--- config.mk ---
export PLATFORM = ihp-sg13g2
export DESIGN_NAME = fcs_generator
export DESIGN_NICKNAME = d
export VERILOG_FILES = /design/src/rtl/fcs_generator.sv
export SDC_FILE = /design/constraint.sdc
export NUM_CORES = 1
export LEC_CHECK = 0
export BUFFER_PORTS_ARGS = -buffer_cell sg13g2_buf_2
export CAP_MARGIN = 10
export CORE_MARGIN = 20
export CORE_UTILIZATION = 50
export DETAILED_ROUTE_END_ITERATION = 10
export GPL_TIMING_DRIVEN = 0
export HOLD_SLACK_MARGIN = 0.15
export PLACE_DENSITY = 0.8
export SLEW_MARGIN = 20
export SYNTH_ARGS = -nofsm -noshare
export SYNTH_HDL_FRONTEND = slang
export SYNTH_SLANG_ARGS = --single-unit
--- constraint.sdc ---
create_clock -name clk -period 1.35 [get_ports clk]
set_clock_uncertainty 0.1 [all_clocks]
set_input_delay 0.0675 -clock clk [delete_from_list [all_inputs] [get_ports clk]]
set_output_delay 0.0675 -clock clk [all_outputs]
set_load 0.005 [all_outputs]
--- src/rtl/fcs_generator.sv ---
// fcs_generator: forwards a framed byte stream and appends the Ethernet CRC-32
// FCS (4 bytes, LSB first) after the last payload byte.
// Optional: FCS_GENERATOR_MIN_PAD_EN pads short frames with 0x00 bytes up to
// MIN_FRAME_BYTES before the FCS is appended.
module fcs_generator #(
  parameter int DATA_WIDTH      = 8,
  parameter int MIN_FRAME_BYTES = 60
) (
  input  logic                  clk,
  input  logic                  reset,
  input  logic                  start_of_frame,
  input  logic                  end_of_frame,
  input  logic [DATA_WIDTH-1:0] data_in,
  input  logic                  in_valid,
  output logic                  in_ready,
  output logic [DATA_WIDTH-1:0] data_out,
  output logic                  out_valid,
  input  logic                  out_ready,
  output logic                  out_sof,
  output logic                  out_eof,
  output logic                  frame_abort
);
  localparam logic [31:0] POLY     = 32'hEDB88320;
  localparam logic [31:0] CRC_INIT = 32'hFFFFFFFF;

  generate
    if (DATA_WIDTH != 8 || MIN_FRAME_BYTES < 1) begin : g_param_chk
      $error("fcs_generator: only DATA_WIDTH = 8 and MIN_FRAME_BYTES >= 1 are supported");
    end
  endgenerate

`ifdef FCS_GENERATOR_MIN_PAD_EN
  typedef enum logic [1:0] {IDLE, PAYLOAD, APPEND, PAD} state_t;
  localparam int CW = $clog2(MIN_FRAME_BYTES + 1);
  logic [CW-1:0] cnt_q, cnt_d, cnt_nxt;
`else
  typedef enum logic [1:0] {IDLE, PAYLOAD, APPEND} state_t;
`endif

  state_t      state_q, state_d, eof_tgt;
  logic [31:0] crc_q, crc_d, fcs;
  logic [1:0]  idx_q, idx_d;
  logic [7:0]  dout_d;
  logic        vld_d, sof_d, eof_d, abort_d;
  logic        ld, xfer, take;

  // One byte of the reflected CRC-32, bit 0 of the byte first.
  function automatic logic [31:0] crc_upd(input logic [31:0] c, input logic [7:0] d);
    logic [31:0] r;
    r = c;
    for (int i = 0; i < 8; i++) r = (r >> 1) ^ ((r[0] ^ d[i]) ? POLY : 32'h0);
    return r;
  endfunction

  assign ld   = !out_valid || out_ready;
`ifdef FCS_GENERATOR_MIN_PAD_EN
  assign in_ready = ld && state_q != APPEND && state_q != PAD;
  // Payload count including the byte being taken now, saturating at the minimum.
  assign cnt_nxt  = start_of_frame ? CW'(1) :
                    (cnt_q == CW'(MIN_FRAME_BYTES)) ? cnt_q : cnt_q + CW'(1);
  assign eof_tgt  = (cnt_nxt < CW'(MIN_FRAME_BYTES)) ? PAD : APPEND;
`else
  assign in_ready = ld && state_q != APPEND;
  assign eof_tgt  = APPEND;
`endif
  assign xfer = in_valid && in_ready;
  // Bytes outside a frame are swallowed; only SOF opens one from IDLE.
  assign take = xfer && (start_of_frame || state_q == PAYLOAD);
  assign fcs  = ~crc_q;

  // State register.
  always_ff @(posedge clk or negedge reset) begin
    if (!reset) state_q <= IDLE;
    else        state_q <= state_d;
  end

  // Next-state logic.
  always_comb begin
    state_d = state_q;
    case (state_q)
      IDLE, PAYLOAD: if (take) state_d = end_of_frame ? eof_tgt : PAYLOAD;
      APPEND:        if (ld && idx_q == 2'd3) state_d = IDLE;
`ifdef FCS_GENERATOR_MIN_PAD_EN
      PAD:           if (ld && cnt_q + CW'(1) >= CW'(MIN_FRAME_BYTES)) state_d = APPEND;
`endif
      default:       state_d = IDLE;
    endcase
  end

  // Output register and CRC datapath next values; everything holds while stalled.
  always_comb begin
    crc_d   = crc_q;
    idx_d   = idx_q;
    dout_d  = data_out;
    vld_d   = out_valid;
    sof_d   = out_sof;
    eof_d   = out_eof;
    abort_d = 1'b0;
`ifdef FCS_GENERATOR_MIN_PAD_EN
    cnt_d   = cnt_q;
`endif
    if (ld) begin
      vld_d = 1'b0;
      sof_d = 1'b0;
      eof_d = 1'b0;
      case (state_q)
        IDLE, PAYLOAD: begin
          if (take) begin
            vld_d   = 1'b1;
            sof_d   = start_of_frame;
            dout_d  = data_in[7:0];
            crc_d   = crc_upd(start_of_frame ? CRC_INIT : crc_q, data_in[7:0]);
            idx_d   = 2'd0;
            abort_d = start_of_frame && state_q == PAYLOAD;
`ifdef FCS_GENERATOR_MIN_PAD_EN
            cnt_d   = cnt_nxt;
`endif
          end
        end
        APPEND: begin
          vld_d  = 1'b1;
          dout_d = fcs[{idx_q, 3'b000} +: 8];
          idx_d  = idx_q + 2'd1;
          if (idx_q == 2'd3) begin
            eof_d = 1'b1;
            crc_d = CRC_INIT;
          end
        end
`ifdef FCS_GENERATOR_MIN_PAD_EN
        PAD: begin
          vld_d  = 1'b1;
          dout_d = 8'h00;
          crc_d  = crc_upd(crc_q, 8'h00);
          cnt_d  = cnt_q + CW'(1);
        end
`endif
        default: ;
      endcase
    end
  end

  // Datapath registers.
  always_ff @(posedge clk or negedge reset) begin
    if (!reset) begin
      crc_q       <= CRC_INIT;
      idx_q       <= 2'd0;
      data_out    <= '0;
      out_valid   <= 1'b0;
      out_sof     <= 1'b0;
      out_eof     <= 1'b0;
      frame_abort <= 1'b0;
`ifdef FCS_GENERATOR_MIN_PAD_EN
      cnt_q       <= '0;
`endif
    end else begin
      crc_q       <= crc_d;
      idx_q       <= idx_d;
      data_out    <= DATA_WIDTH'(dout_d);
      out_valid   <= vld_d;
      out_sof     <= sof_d;
      out_eof     <= eof_d;
      frame_abort <= abort_d;
`ifdef FCS_GENERATOR_MIN_PAD_EN
      cnt_q       <= cnt_d;
`endif
    end
  end
endmodule

--- ihp-sg13g2_excerpts/config.mk ---
# Excerpt of ihp-sg13g2/config.mk
# The design's config.mk overrides what is set with ?=.
export DONT_USE_CELLS += \
sg13g2_lgcp_1 \
sg13g2_sighold \
sg13g2_slgcp_1 \
sg13g2_dfrbp_2
export IO_PLACER_V ?= Metal2
export IO_PLACER_H ?= Metal3
export MIN_ROUTING_LAYER    ?= Metal2
export MAX_ROUTING_LAYER    ?= Metal5
--- ihp-sg13g2_excerpts/tech.lef ---
# Excerpt of ihp-sg13g2/lef/sg13g2_tech.lef
LAYER Metal2
  TYPE ROUTING ;
  DIRECTION VERTICAL ;
  PITCH 0.48 ;
  WIDTH 0.20 ;
END Metal2
LAYER Metal3
  TYPE ROUTING ;
  DIRECTION HORIZONTAL ;
  PITCH 0.42 ;
  WIDTH 0.20 ;
END Metal3
LAYER Metal4
  TYPE ROUTING ;
  DIRECTION VERTICAL ;
  PITCH 0.48 ;
  WIDTH 0.20 ;
END Metal4
LAYER Metal5
  TYPE ROUTING ;
  DIRECTION HORIZONTAL ;
  PITCH 0.42 ;
  WIDTH 0.20 ;
END Metal5
# Excerpt of ihp-sg13g2/lef/sg13g2_stdcell.lef
SITE CoreSite
  CLASS CORE ;
  SIZE 0.48 BY 3.78 ;
END CoreSite
--- ihp-sg13g2_excerpts/setRC.tcl ---
# Excerpt of ihp-sg13g2/setRC.tcl
# Resistance in kohm and capacitance in pF, per um of wire. Final timing uses extracted values instead.
set_layer_rc -layer Metal2 -resistance 2.53519E-03 -capacitance 1.69121E-04
set_layer_rc -layer Metal3 -resistance 1.54329E-03 -capacitance 1.82832E-04
set_layer_rc -layer Metal4 -resistance 6.31424E-04 -capacitance 1.66454E-04
set_layer_rc -layer Metal5 -resistance 6.84051E-04 -capacitance 8.57431E-05
set_wire_rc -signal -resistance 2.07259E-03 -capacitance 1.73072E-04
set_wire_rc -clock -resistance 2.48603E-03 -capacitance 1.44812E-04
--- ihp-sg13g2_excerpts/cells.lib ---
/* Excerpt of the cell library that the flow read, with its values unchanged. Cells: for some kinds
   of gate, the type with the most total area after synthesis (run 1). Some cells of the worst setup
   path after synthesis (run 1) are included. Some of that path's arcs have their delay table, with
   only the index points near the path's slews and loads. Of an arc's conditions, only those that
   set its delay on the path are kept. Other cells, attributes and tables are omitted. */
/* ihp-sg13g2/lib/sg13g2_stdcell_typ_1p20V_25C.lib */
library (sg13g2_stdcell_typ_1p20V_25C) {
  delay_model : table_lookup;
  capacitive_load_unit (1,pf);
  leakage_power_unit : "1pW";
  time_unit : "1ns";
  voltage_unit : "1V";
  nom_temperature : 25;
  nom_voltage : 1.2;
  operating_conditions (sg13g2_stdcell_typ_1p20V_25C) {
    process : 1;
    temperature : 25;
    voltage : 1.2;
  }
  lu_table_template (TIMING_DELAY_7x7ds1) {
    variable_1 : input_net_transition;
    variable_2 : total_output_net_capacitance;
  }
  cell (sg13g2_a22oi_1) {
    area : 10.8486;
    pin (Y) {
      direction : "output";
      function : "!((A1*A2)+(B1*B2))";
      max_capacitance : 0.3;
      timing () {
        related_pin : "A1";
        timing_sense : negative_unate;
        timing_type : combinational;
        when : "(A2 * B1)";
        cell_rise (TIMING_DELAY_7x7ds1) {
          index_1 ("0.0966, 0.174, 0.3294");
          index_2 ("0.001, 0.0234, 0.039");
          values ( \
            "0.082028, 0.218856, 0.30942", \
            "0.0986505, 0.246579, 0.337953", \
            "0.11957, 0.295256, 0.392474" \
          );
        }
      }
    }
    pin (A1) {
      direction : "input";
      capacitance : 0.00310361;
      rise_capacitance : 0.00308057;
      fall_capacitance : 0.00312665;
    }
    pin (A2) {
      direction : "input";
      capacitance : 0.00309569;
      rise_capacitance : 0.00314706;
      fall_capacitance : 0.00304433;
    }
    pin (B1) {
      direction : "input";
      capacitance : 0.00303787;
      rise_capacitance : 0.00317505;
      fall_capacitance : 0.0029007;
    }
    pin (B2) {
      direction : "input";
      capacitance : 0.00301539;
      rise_capacitance : 0.00307879;
      fall_capacitance : 0.002952;
    }
  }
  cell (sg13g2_buf_2) {
    area : 9.072;
    pin (X) {
      direction : "output";
      function : "A";
      max_capacitance : 0.6;
      timing () {
        related_pin : "A";
        timing_sense : positive_unate;
        timing_type : combinational;
        cell_rise (TIMING_DELAY_7x7ds1) {
          index_1 ("0.0186, 0.0966, 0.174");
          index_2 ("0.001, 0.0468");
          values ( \
            "0.0560683, 0.126202", \
            "0.0935084, 0.164723", \
            "0.117733, 0.190429" \
          );
        }
      }
    }
    pin (A) {
      direction : "input";
      capacitance : 0.00261926;
      rise_capacitance : 0.002663;
      fall_capacitance : 0.00257552;
    }
  }
  cell (sg13g2_dfrbpq_1) {
    area : 48.9888;
    cell_leakage_power : 510.516;
    pin (Q) {
      direction : "output";
      function : "IQ";
      max_capacitance : 0.3;
      timing () {
        related_pin : "CLK";
        timing_sense : non_unate;
        timing_type : rising_edge;
        cell_rise (TIMING_DELAY_7x7ds1) {
          index_1 ("0.0186, 0.0966");
          index_2 ("0.001, 0.0234, 0.039");
          values ( \
            "0.156312, 0.221556, 0.264872", \
            "0.193883, 0.259702, 0.303134" \
          );
        }
      }
    }
    pin (CLK) {
      direction : "input";
      capacitance : 0.00276968;
      rise_capacitance : 0.00296935;
      fall_capacitance : 0.00253673;
    }
    pin (D) {
      direction : "input";
      capacitance : 0.00141962;
      rise_capacitance : 0.00140953;
      fall_capacitance : 0.00142972;
    }
    pin (RESET_B) {
      direction : "input";
      capacitance : 0.00508666;
      rise_capacitance : 0.00509659;
      fall_capacitance : 0.00507838;
    }
    ff (IQ,IQN) {
      clear : "RESET_B'";
      clocked_on : "CLK";
      next_state : "D";
    }
  }
  cell (sg13g2_mux4_1) {
    area : 38.1024;
    cell_leakage_power : 464.975;
    pin (X) {
      direction : "output";
      function : "(A0*(!S0*!S1))+(A1*(S0*!S1))+(A2*(!S0*S1))+(A3*(S0*S1))";
      max_capacitance : 0.3;
    }
    pin (A0) {
      direction : "input";
      capacitance : 0.0027824;
      rise_capacitance : 0.00282588;
      fall_capacitance : 0.00273892;
    }
    pin (A1) {
      direction : "input";
      capacitance : 0.00275974;
      rise_capacitance : 0.00280055;
      fall_capacitance : 0.00271894;
    }
    pin (A2) {
      direction : "input";
      capacitance : 0.00278105;
      rise_capacitance : 0.0028228;
      fall_capacitance : 0.0027393;
    }
    pin (A3) {
      direction : "input";
      capacitance : 0.00284281;
      rise_capacitance : 0.00288339;
      fall_capacitance : 0.00280222;
    }
    pin (S0) {
      direction : "input";
      capacitance : 0.00824878;
      rise_capacitance : 0.00983066;
      fall_capacitance : 0.0066669;
    }
    pin (S1) {
      direction : "input";
      capacitance : 0.00501805;
      rise_capacitance : 0.0050733;
      fall_capacitance : 0.0049628;
    }
  }
  cell (sg13g2_nand2_1) {
    area : 7.2576;
    cell_leakage_power : 81.2456;
    pin (Y) {
      direction : "output";
      function : "!(A*B)";
      max_capacitance : 0.3;
    }
    pin (A) {
      direction : "input";
      capacitance : 0.00288593;
      rise_capacitance : 0.00292764;
      fall_capacitance : 0.00284422;
    }
    pin (B) {
      direction : "input";
      capacitance : 0.00297812;
      rise_capacitance : 0.00309603;
      fall_capacitance : 0.0028602;
    }
  }
  cell (sg13g2_nand3b_1) {
    area : 12.7008;
    pin (Y) {
      direction : "output";
      function : "!(!A_N*B*C)";
      max_capacitance : 0.3;
      timing () {
        related_pin : "A_N";
        timing_sense : positive_unate;
        timing_type : combinational;
        cell_rise (TIMING_DELAY_7x7ds1) {
          index_1 ("0.0186, 0.0966, 0.174, 0.3294");
          index_2 ("0.001, 0.0234");
          values ( \
            "0.0549079, 0.1195", \
            "0.088347, 0.153572", \
            "0.109583, 0.17525", \
            "0.139806, 0.207043" \
          );
        }
      }
    }
    pin (A_N) {
      direction : "input";
      capacitance : 0.00222256;
      rise_capacitance : 0.00225252;
      fall_capacitance : 0.00219259;
    }
    pin (B) {
      direction : "input";
      capacitance : 0.00297309;
      rise_capacitance : 0.00307879;
      fall_capacitance : 0.00286738;
    }
    pin (C) {
      direction : "input";
      capacitance : 0.00298984;
      rise_capacitance : 0.00311115;
      fall_capacitance : 0.00286853;
    }
  }
  cell (sg13g2_o21ai_1) {
    area : 9.072;
    cell_leakage_power : 126.64;
    pin (Y) {
      direction : "output";
      function : "!((A1+A2)*B1)";
      max_capacitance : 0.3;
    }
    pin (A1) {
      direction : "input";
      capacitance : 0.00337155;
      rise_capacitance : 0.00346418;
      fall_capacitance : 0.00327892;
    }
    pin (A2) {
      direction : "input";
      capacitance : 0.0033406;
      rise_capacitance : 0.00352754;
      fall_capacitance : 0.00315366;
    }
    pin (B1) {
      direction : "input";
      capacitance : 0.00320963;
      rise_capacitance : 0.00329962;
      fall_capacitance : 0.00311964;
    }
  }
  cell (sg13g2_or3_2) {
    area : 14.5152;
    pin (X) {
      direction : "output";
      function : "(A+B+C)";
      max_capacitance : 0.6;
      timing () {
        related_pin : "C";
        timing_sense : positive_unate;
        timing_type : combinational;
        cell_rise (TIMING_DELAY_7x7ds1) {
          index_1 ("0.0186, 0.0966, 0.174, 0.3294");
          index_2 ("0.001, 0.0468");
          values ( \
            "0.0662323, 0.138294", \
            "0.106952, 0.180156", \
            "0.134279, 0.210015", \
            "0.174081, 0.254544" \
          );
        }
      }
    }
    pin (A) {
      direction : "input";
      capacitance : 0.00258569;
      rise_capacitance : 0.00259398;
      fall_capacitance : 0.00257739;
    }
    pin (B) {
      direction : "input";
      capacitance : 0.00252154;
      rise_capacitance : 0.00255633;
      fall_capacitance : 0.00248675;
    }
    pin (C) {
      direction : "input";
      capacitance : 0.00239671;
      rise_capacitance : 0.002495;
      fall_capacitance : 0.00229842;
    }
  }
  cell (sg13g2_xnor2_1) {
    area : 14.5152;
    cell_leakage_power : 194.767;
    pin (Y) {
      direction : "output";
      function : "!(A^B)";
      max_capacitance : 0.3;
      timing () {
        related_pin : "A";
        timing_sense : non_unate;
        timing_type : combinational;
        cell_rise (TIMING_DELAY_7x7ds1) {
          index_1 ("0.0186, 0.0966");
          index_2 ("0.001, 0.0234");
          values ( \
            "0.0543961, 0.186415", \
            "0.0819378, 0.218583" \
          );
        }
      }
    }
    pin (A) {
      direction : "input";
      capacitance : 0.00562179;
      rise_capacitance : 0.00565498;
      fall_capacitance : 0.0055886;
    }
    pin (B) {
      direction : "input";
      capacitance : 0.00508831;
      rise_capacitance : 0.00510961;
      fall_capacitance : 0.00506701;
    }
  }
}
# After elaboration in Yosys (flattened, before gate mapping)

Index checks and enable logic that the tools add are counted.

Flip-flop bits (word level): 48
Bits in latches: 0
RAM bits: 0
ROM bits: 0
Input bits: 14
Output and inout bits: 13
Word-level logic and storage cells: 77
Memories kept: 0

$add $sub $neg: 1
Multipliers: 0
Div/mod/pow operators: 0
Order comparisons: 0
Equal/unequal tests: 7
Shifts and indexed selects: 1
Multiplexer cells: 29
Bitwise gates (word level): 17
Reduce and logical (&&, ||, !) cells: 14

Operators with widths:

| operator            | count |
|---|---|
| $mux 32             | 11 |
| $xor 31x32->32      | 8 |
| $pmux 32 s2         | 1 |
| $not 32->32         | 1 |
| $shiftx 32x6->8     | 1 |
| $pmux 8 s2          | 1 |
| $mux 1              | 8 |
| $mux 2              | 4 |
| $mux 8              | 1 |
| $ne 2x2->1 const B  | 4 |
| $pmux 2 s2          | 2 |
| $xor 1x1->1         | 8 |
| $logic_and 1x1->1   | 5 |
| $eq 2x2->1 const B  | 2 |
| $reduce_and 4->1    | 1 |
| $reduce_and 3->1    | 1 |
| $add 2x1->2 const B | 1 |
| $eq 2x1->1 const B  | 1 |
| $logic_not 2->1     | 1 |
| $logic_or 1x1->1    | 2 |
| $pmux 1 s2          | 1 |
| $reduce_and 2->1    | 1 |
| $reduce_bool 2->1   | 1 |
| $reduce_or 2->1     | 1 |
| $logic_not 1->1     | 1 |

# Logic depth before layout (Yosys ltp)

Gate-level depths: netlist (run 1).

Depth in word-level cells: 27
Mapped depth: 9
Depth with buffers taken out: 6

# Worst setup path after synthesis (run 1)

OpenSTA, ideal clock, no wires.

Path type: reg-to-reg
Start point: register crc_q[1]
End point: register crc_q[20]
Setup time: 125 ps
Data arrival time: 1116 ps
Required time: 1125 ps
Slack: 9 ps
Cell stages (with the launch flop): 9
Buffers on the path: 2
Clock period less this slack: 1341 ps
Path through: dfrbpq_1 buf_16 xnor2_1 or3_2 buf_2 nand4_1 a22oi_1 nand3b_1 nand3_1

Longest elaborated chain between the ends: 15

Ends and longest elaborated chain:

| item                          | line | source |
|---|---|---|
| from (decl)                   | 41   | `logic [31:0] crc_q, crc_d, fcs;` |
| from (signal assigned)        | 156  | `crc_q <= crc_d;` |
| $mux 32 *                     | 112  | `crc_d = crc_upd(start_of_frame ? CRC_INIT : crc_q, data_in[7:0]);` |
| $xor 31x32->32 *              | 51   | `for (int i = 0; i < 8; i++) r = (r >> 1) ^ ((r[0] ^ d[i]) ? POLY : 32'h0);` |
| $xor 1x1->1 *                 | 51   |  |
| $mux 32 *                     | 51   |  |
| $xor 31x32->32 * (6 in a row) | 51   |  |
| $xor 1x1->1                   | 51   |  |
| $mux 32                       | 51   |  |
| $xor 31x32->32 *              | 51   |  |
| $mux 32 *                     | 108  | `if (take) begin` |
| $pmux 32 s2 *                 | 106  | `case (state_q)` |

Mark *: on every way between the ends. The rest lies on a longest branch, timed or not. The select of a mux whose other input is x is not followed.
A chain may end at the register's enable or synchronous reset.

# Worst setup path after layout (run 1)

Start point: register crc_q[1]
End point: register crc_q[19]

Longest elaborated chain between the ends: 15

Ends and longest elaborated chain:

| item                        | line |
|---|---|
| $mux 32                     | 112 |
| $xor 31x32->32              | 51 |
| $xor 1x1->1                 | 51 |
| $mux 32                     | 51 |
| $xor 31x32->32 (6 in a row) | 51 |
| $xor 1x1->1                 | 51 |
| $mux 32                     | 51 |
| $xor 31x32->32              | 51 |
| $mux 32                     | 108 |
| $pmux 32 s2                 | 106 |

No other way between the ends. The select of a mux whose other input is x is not followed.

# Use of the excerpt's cells after synthesis (run 1)

Cells by type:

| cell type        | count | area (sq um) |
|---|---|---|
| dfrbpq_1         | 48    | 2351.5 |
| xnor2_1          | 62    | 899.9 |
| o21ai_1          | 55    | 499.0 |
| nand2_1          | 58    | 420.9 |
| mux4_1           | 8     | 304.8 |
| or3_2            | 7     | 101.6 |
| a22oi_1          | 7     | 75.9 |
| nand3b_1         | 3     | 38.1 |
| buf_2            | 2     | 18.1 |
| other types (19) | 152   | 1522.3 |
| all cells        | 402   | 6232.2 |

# Slew, load and delay along the worst setup path after synthesis (run 1)

OpenSTA, ideal clock, no wires.

Path type: reg-to-reg
Launch clock arrival: 0.0000 ns

Arcs:

| cell type | pins   | transitions | slew at the input (ns) | fanout | load (pF) | cell delay (ns) | output arrival (ns) |
|---|---|---|---|---|---|---|---|
| dfrbpq_1  | CLK->Q | rise->rise  | 0.0000                 | 1      | 0.0173    | 0.1948          | 0.1948 |
| buf_16    | A->X   | rise->rise  | 0.0798                 | 6      | 0.0280    | 0.0909          | 0.2858 |
| xnor2_1   | A->Y   | rise->rise  | 0.0238                 | 4      | 0.0120    | 0.1215          | 0.4073 |
| or3_2     | C->X   | rise->rise  | 0.1337                 | 1      | 0.0027    | 0.1228          | 0.5300 |
| buf_2     | A->X   | rise->rise  | 0.0254                 | 5      | 0.0155    | 0.0816          | 0.6116 |
| nand4_1   | B->Y   | rise->fall  | 0.0434                 | 4      | 0.0112    | 0.1613          | 0.7730 |
| a22oi_1   | A1->Y  | fall->rise  | 0.1766                 | 4      | 0.0114    | 0.1681          | 0.9411 |
| nand3b_1  | A_N->Y | rise->rise  | 0.1474                 | 1      | 0.0031    | 0.1085          | 1.0496 |
| nand3_1   | B->Y   | rise->fall  | 0.0486                 | 1      | 0.0014    | 0.0660          | 1.1155 |

Data arrival time: 1.1155 ns
Required time: 1.1247 ns
Slack: 0.0092 ns

==> reports/metrics.cfg, run 1 <==
[status]
status=finished, violations left
violations=setup timing

[grt]
gr-total-overflow=0
grt_pass1_vias=3205
antenna_found_initial=0
busiest_layer=Metal2
grt_usage=0.0878
grtUsagemetal3=0.140
grt_pass1_wl_um=22700
grt_max_degree=9
use_metal2=0.216
grt_use_metal4=0.00434

[yosys]
yosysSeqAreaShare=0.377
synth.distinct_cells=28
synth.avg_cell_area_um2=15.5
synth_common_cells=xnor2_1, nand2_1, o21ai_1, dfrbpq_1, nor2b_1
synth.most_common_cell=xnor2_1
syn_inst=402
yosysTopAreaCell=dfrbpq_1
netlist_area_mm2=0.00623
ys_ff_latch=48
synthesis.nets=416
yosys_warnings=1
synthTopCellsByArea=dfrbpq_1, xnor2_1, o21ai_1
synth_top_cell_area_share=0.377
synthFlopType=dfrbpq_1

[sta]
slew-limit-headroom=0.902
setup_viol=12
tns_ns=-0.912
worst_slack_ns=-0.108
fin_crit_ns=1.46
worst_pin_slew_ns=0.245
timing.final.crit_share=1.08
drv_slew=0
hold_viol_final=0
fmax_mhz=686
holdWs_ns=0.151
rsz0062_at_grt=yes
drv_fanout=0

[route]
finalWirelength_um=15300
first_pass_iters=5
drtIter0Drc=286
wl_per_cell_um=30.7
routed_via_density=6.87
ant_nets=0
drc=0
via_count=3428

[placement]
port_buffers=20
dp_hpwl_um=11200
routabilityCongestion=0.522

[clock_network]
cts_tree=built
clkLatencyLatePin_ns=0.24
root_buffer=buf_4
clock-sinks=48
cts_buffer_depth=2
cts.clk_slew.worst_paths_ns=0.06
cts_max_level=3
cts_buffers=9

[worst_setup_path]
start_kind=register
crit_path_end_kind=register
path_class=register to register
reg2reg_from=crc_q[1]$_DFFE_PN1P_
crit_path_end=crc_q[19]$_DFFE_PN1P_
arrival_ns=1.48
worstPathMaxFanout=4
crit_required_ns=1.38
critPathLaunch=crc_q[1]$_DFFE_PN1P_
r2r-end=crc_q[19]$_DFFE_PN1P_
worstRegToRegCells=8
r2r_slack_ns=-0.11

[floorplanning]
die_h_um=152
fp.coreArea_mm2=0.0118
placementRows=28
io_pins=27
initial_core_util=0.529
dieArea_mm2=0.0230
die_w_um=152
taps=0

[min_path]
hold_path.class=input pin to register

[pwr]
pwr-share-seq=0.426
power_switching_mw=2.63
power.share.clock=0.074
irDropWorstVdd_v=0.0118
power.leakage_nw=326
p_int_mw=4.90
netSwitchingFraction=0.349
share_comb_of_total_power=0.501
power_density_mw_per_mm2=1020

[cells_and_area]
num_antenna_cells=0
drive_gt1_frac=0.210
area_growth_pct=18.1
nets=515

[job]
cap_violations=0

cell type report:
cell class | instances | area, µm²
Buffer | 26 | 258
Multi-Input combinational cell | 314 | 3600
Clock buffer | 9 | 131
Sequential cell | 48 | 2360
Timing Repair Buffer | 95 | 969
Fill cell | 601 | 4430
Inverter | 7 | 38.1
routing by layer:
| layer | vias up | routed length, µm | part of all wire |
|---|---|---|---|
| Metal1 | 1601 | - | - |
| Metal2 | 1604 | 7170 | 0.47 |
| Metal3 | 214 | 6750 | 0.44 |
| Metal4 | 9 | 1370 | 0.089 |
| Metal5 | - | 48 | 0.0031 |
logic make-up after synthesis:
family                 count (synthesis)  share of synthesized area
AND/OR/NAND/NOR                      147                      0.213
multiplexers                           8                     0.0489
buffers and inverters                 40                     0.0594
AO/OA/AOI/OAI                         82                      0.123
flip-flops                            48                      0.377
XOR/XNOR                              77                      0.179
stage by stage:
step | total power, mW | utilization | worst slack (ns) | area (µm²) | std cells
CTS | 7.27 | 0.609 | -0.0683 | 7170 | 486
global route | 7.91 | 0.624 | -0.232 | 7360 | 499
floorplan | 5.51 | - | 0.00915 | 6230 | 402
global placement | 6.21 | 0.544 | -0.193 | 6410 | 422
finish | 7.54 | 0.624 | -0.108 | 7360 | 499
detailed placement | 6.43 | 0.560 | -0.560 | 6600 | 448
worst min path at each step:
stage | start | to | slack (ns) | depth (start not counted)
final | out_ready | state_q[0]$_DFFE_PN0P_ | 0.15 | 5
after global routing | data_in[0] | data_out[0]$_DFFE_PN0P_ | 0.15 | 4
after CTS | data_in[0] | data_out[0]$_DFFE_PN0P_ | 0.15 | 4
after detailed placement | end_of_frame | state_q[1]$_DFFE_PN0P_ | 0.17 | 3
after global placement | end_of_frame | state_q[1]$_DFFE_PN0P_ | 0.16 | 3
after floorplan | reset | crc_q[0]$_DFFE_PN1P_ | 0.06 | 0
state kept, by name (all words and copies together), names as in the netlist:
signal,count
out_valid,1
state_q,2
out_sof,1
data_out,8
crc_q,32
out_eof,1
frame_abort,1
idx_q,2
power by group through the flow:
| stage | Clock, mW | Sequential (mW) | Combinational, mW |
|---|---|---|---|
| floorplan | 0 | 3.04 | 2.48 |
| global placement | 0 | 3.12 | 3.09 |
| detailed placement | 0 | 3.14 | 3.29 |
| CTS | 0.565 | 3.19 | 3.51 |
| global route | 0.622 | 3.26 | 4.03 |
| finish | 0.555 | 3.21 | 3.77 |
cells in the final DEF, fill, tap and decap left out, drive strengths merged, types with 3 or more instances in the layout:
| master | n |
|---|---|
| a21oi | 18 |
| buf | 119 |
| and3 | 7 |
| xnor2 | 62 |
| mux4 | 8 |
| o21ai | 55 |
| or3 | 10 |
| inv | 7 |
| dlygate4sd3 | 11 |
| nand2 | 58 |
| nor2 | 9 |
| nand3 | 12 |
| dfrbpq | 48 |
| nor2b | 28 |
| a22oi | 7 |
| nor3 | 5 |
| xor2 | 15 |
| nand4 | 8 |
| nand3b | 3 |
timing repair:
| item | CTS | global route |
|---|---|---|
| resized for setup | 41 | 28 |
| hold buffers | 11 | 0 |
| endpoints found under the setup margin | 45 | 40 |
| setup buffers | 24 | 15 |
| pin swaps | 33 | 31 |
| hold endpoints to repair | 20 | 0 |
critical path: stages (launching register included):
cell,delay (ns)
dfrbpq_2,0.24
xnor2_1,0.15
buf_1,0.12
o21ai_1,0.09
buf_2,0.11
a22oi_1,0.17
nor2_2,0.13
or4_1,0.20
nand3_1,0.04
Note: power is estimated with default switching activity, not from simulation.
==> run 2, diff against run 1 <==
--- a/config.mk
+++ b/config.mk
@@ -7,6 +7,7 @@
 export LEC_CHECK = 0
 export BUFFER_PORTS_ARGS = -buffer_cell sg13g2_buf_2
 export CAP_MARGIN = 10
+export CORE_ASPECT_RATIO = 0.6
 export CORE_MARGIN = 20
 export CORE_UTILIZATION = 50
 export DETAILED_ROUTE_END_ITERATION = 10
==> constraint.sdc (replaced) <==
create_clock -name clk -period 1.35 [get_ports clk]
set_clock_uncertainty 0.1 [all_clocks]
set_input_delay 0.0675 -clock clk [delete_from_list [all_inputs] [get_ports clk]]
set_output_delay 0.0675 -clock clk [all_outputs]
set_load 0.02 [all_outputs]
==> reports/metrics.cfg, run 2 (synthesized netlist as in run 1, its figures left out) <==
[status]
violations=setup timing  ; unchanged
status=finished, violations left  ; unchanged

[route]
ant_nets=0  ; unchanged
first_pass_iters=5  ; unchanged
routed_via_density=6.84  ; was 6.87
finalWirelength_um=16500  ; was 15,300 µm
wl_per_cell_um=32.8  ; was 30.7 µm
drtIter0Drc=315  ; was 286
via_count=3453  ; was 3,428
wl_metal4_um=1430  ; was 1370 µm
drc=0  ; unchanged
wl_metal2_um=7330  ; was 7170 µm
wl_metal3_um=7660  ; was 6750 µm

[floorplanning]
taps=0  ; unchanged
io_pins=27  ; unchanged
dieArea_mm2=0.0233  ; was 0.0230 mm²
fp.coreArea_mm2=0.0119  ; was 0.0118 mm²
placementRows=22  ; was 28
die_w_um=184  ; was 152 µm
die_h_um=126  ; was 152 µm
initial_core_util=0.522  ; was 0.529

[pwr]
netSwitchingFraction=0.356  ; was 0.349
p_int_mw=5.24  ; was 4.90 mW
pwr-share-seq=0.397  ; was 0.426
irDropWorstVdd_v=0.0135  ; was 0.0118 V
total_power_mw=8.13  ; was 7.54 mW
power_density_mw_per_mm2=1080  ; was 1020 mW/mm²
power.leakage_nw=330  ; was 326 nW
power_switching_mw=2.89  ; was 2.63 mW
power.share.clock=0.103  ; was 0.074
share_comb_of_total_power=0.500  ; was 0.501

[cells_and_area]
area_growth_pct=21.1  ; was 18.1%
fill_cells=590  ; was 601
final_util=0.633  ; was 0.624
design_area_mm2=0.00755  ; was 0.00736 mm²
largest_reg_flops=32  ; unchanged
top_regs=crc_q: 32 flops, data_out: 8 flops  ; unchanged
layout_commonest_cell=xnor2_1  ; unchanged
drive_gt1_frac=0.222  ; was 0.210
nets=521  ; was 515
regMostFlops=crc_q  ; unchanged
num_antenna_cells=0  ; unchanged
layout_common_cells=xnor2_1, o21ai_1, nand2_1  ; unchanged

[placement]
routabilityCongestion=0.474  ; was 0.522
dp_hpwl_um=11700  ; was 11,200 µm
port_buffers=20  ; unchanged
pre_cts_ws_ns=-0.564  ; was -0.560 ns
place_area_mm2=0.00660  ; unchanged

[worst_setup_path]
start_kind=register  ; unchanged
crit_buf_inv=2  ; unchanged
worstPathMaxFanout=5  ; was 4
max_stage_delay_ns=0.25  ; was 0.24 ns
slowest_stage=o21ai_1  ; was dfrbpq_2
arrival_ns=1.46  ; was 1.48 ns
crit_family=compound AO/OA/AOI/OAI gates  ; was simple AND/OR/NAND/NOR gates
crit_path_end_kind=register  ; unchanged
crit_required_ns=1.30  ; was 1.38 ns
path_class=register to register  ; unchanged
cp_cell_sequence=buf_2 > xor2_1 > a21oi_2 > o21ai_1 > buf_1 > a21oi_2 > o21ai_1 > nand2_1  ; was xnor2_1 > buf_1 > o21ai_1 > buf_2 > a22oi_1 > nor2_2 > or4_1 > nand3_1

[sta]
fmax_mhz=665  ; was 686 MHz
hold_viol_final=0  ; unchanged
drv_fanout=0  ; unchanged
drv_slew=0  ; unchanged
timing.final.crit_share=1.11  ; was 1.08
setup_viol=34  ; was 12
worst_pin_slew_ns=0.267  ; was 0.245 ns
rsz0062_at_grt=yes  ; unchanged
worst_slack_ns=-0.153  ; was -0.108 ns
fin_crit_ns=1.50  ; was 1.46 ns
slew-limit-headroom=0.893  ; was 0.902

[clock_network]
cts_buffer_depth=2  ; unchanged
clkLatencyLatePin_ns=0.18  ; was 0.24 ns
clock-sinks=48  ; unchanged
root_buffer=buf_8  ; was buf_4
cts_buffers=9  ; unchanged
cts_max_level=3  ; unchanged
cts_tree=built  ; unchanged
cts.clk_slew.worst_paths_ns=0.03  ; was 0.06 ns

[grt]
grt_max_degree=9  ; unchanged
grt_pass1_wl_um=24000  ; was 22,700 µm
grt_pass1_vias=3354  ; was 3,205
grt_usage=0.0925  ; was 0.0878
antenna_found_initial=0  ; unchanged
gr-total-overflow=0  ; unchanged

[min_path]
hold_path.class=register to register  ; was input pin to register

[job]
cap_violations=0  ; unchanged

run 2: power by group through the flow:
stage	Clock [mW]	Sequential, mW	Combinational (mW)
after floorplan	0	3.11	2.49
after global placement	0	3.11	3.24
after detailed placement	0	3.13	3.44
after CTS	0.849	3.17	3.75
after global routing	0.907	3.28	4.31
final	0.841	3.23	4.07
run 2: worst register-to-register path: cells and delay by family, from the launching register on:
family	cells	stage delay, ns
DFF	1	0.23
and+or+nand+nor	1	0.07
AOI/OAI and AO/OA	4	0.58
xor gates and xnor gates	1	0.14
buffers and inverters	2	0.25
run 2: final cells by class:
cell class	count	area (µm²)	share of cell area
Inverter	7	38.1	0.00505
Timing Repair Buffer	102	1080	0.143
Multi-Input combinational cell	314	3600	0.476
Clock buffer	9	212	0.0281
Sequential cell	48	2360	0.313
Buffer	25	263	0.0348
run 2: final timing paths:
path                                         startpoint                       to  slack, ns  depth (start not counted)
worst max-delay path               crc_q[0]$_DFFE_PN1P_    crc_q[28]$_DFFE_PN1P_      -0.15                          8
worst min-delay path            data_out[3]$_DFFE_PN0P_  data_out[3]$_DFFE_PN0P_       0.18                          2
worst max register to register     crc_q[0]$_DFFE_PN1P_    crc_q[28]$_DFFE_PN1P_      -0.15                          8
worst min register to register  data_out[3]$_DFFE_PN0P_  data_out[3]$_DFFE_PN0P_       0.18                          2
max in group asynchronous                         reset    crc_q[11]$_DFFE_PN1P_       0.30                          5
min in group asynchronous                         reset   state_q[1]$_DFFE_PN0P_       0.31                          3
run 2: metrics by stage:
step	hold slack [ns]	TNS (ns)	instances
floorplan	0.0645	0	402
global placement	0.165	-4.65	422
detailed placement	0.163	-12.58	448
CTS	0.155	-0.464	493
global route	0.198	-4.74	505
finish	0.179	-2.03	505
run 2: layer usage:
metal | GRT usage | part of all wire
Metal5 | 0 | 0.0077
Metal4 | 0 | 0.086
Metal3 | 0.160 | 0.46
Metal2 | 0.217 | 0.44
run 2: repair_timing:
| item | 4_1_cts | 5_1_grt |
|---|---|---|
| setup buffers | 33 | 15 |
| pin swaps | 31 | 42 |
| gates resized for setup | 46 | 30 |
| endpoints found under the hold margin | 12 | 1 |
| hold buffers | 9 | 1 |
| endpoints found under the setup margin | 45 | 41 |
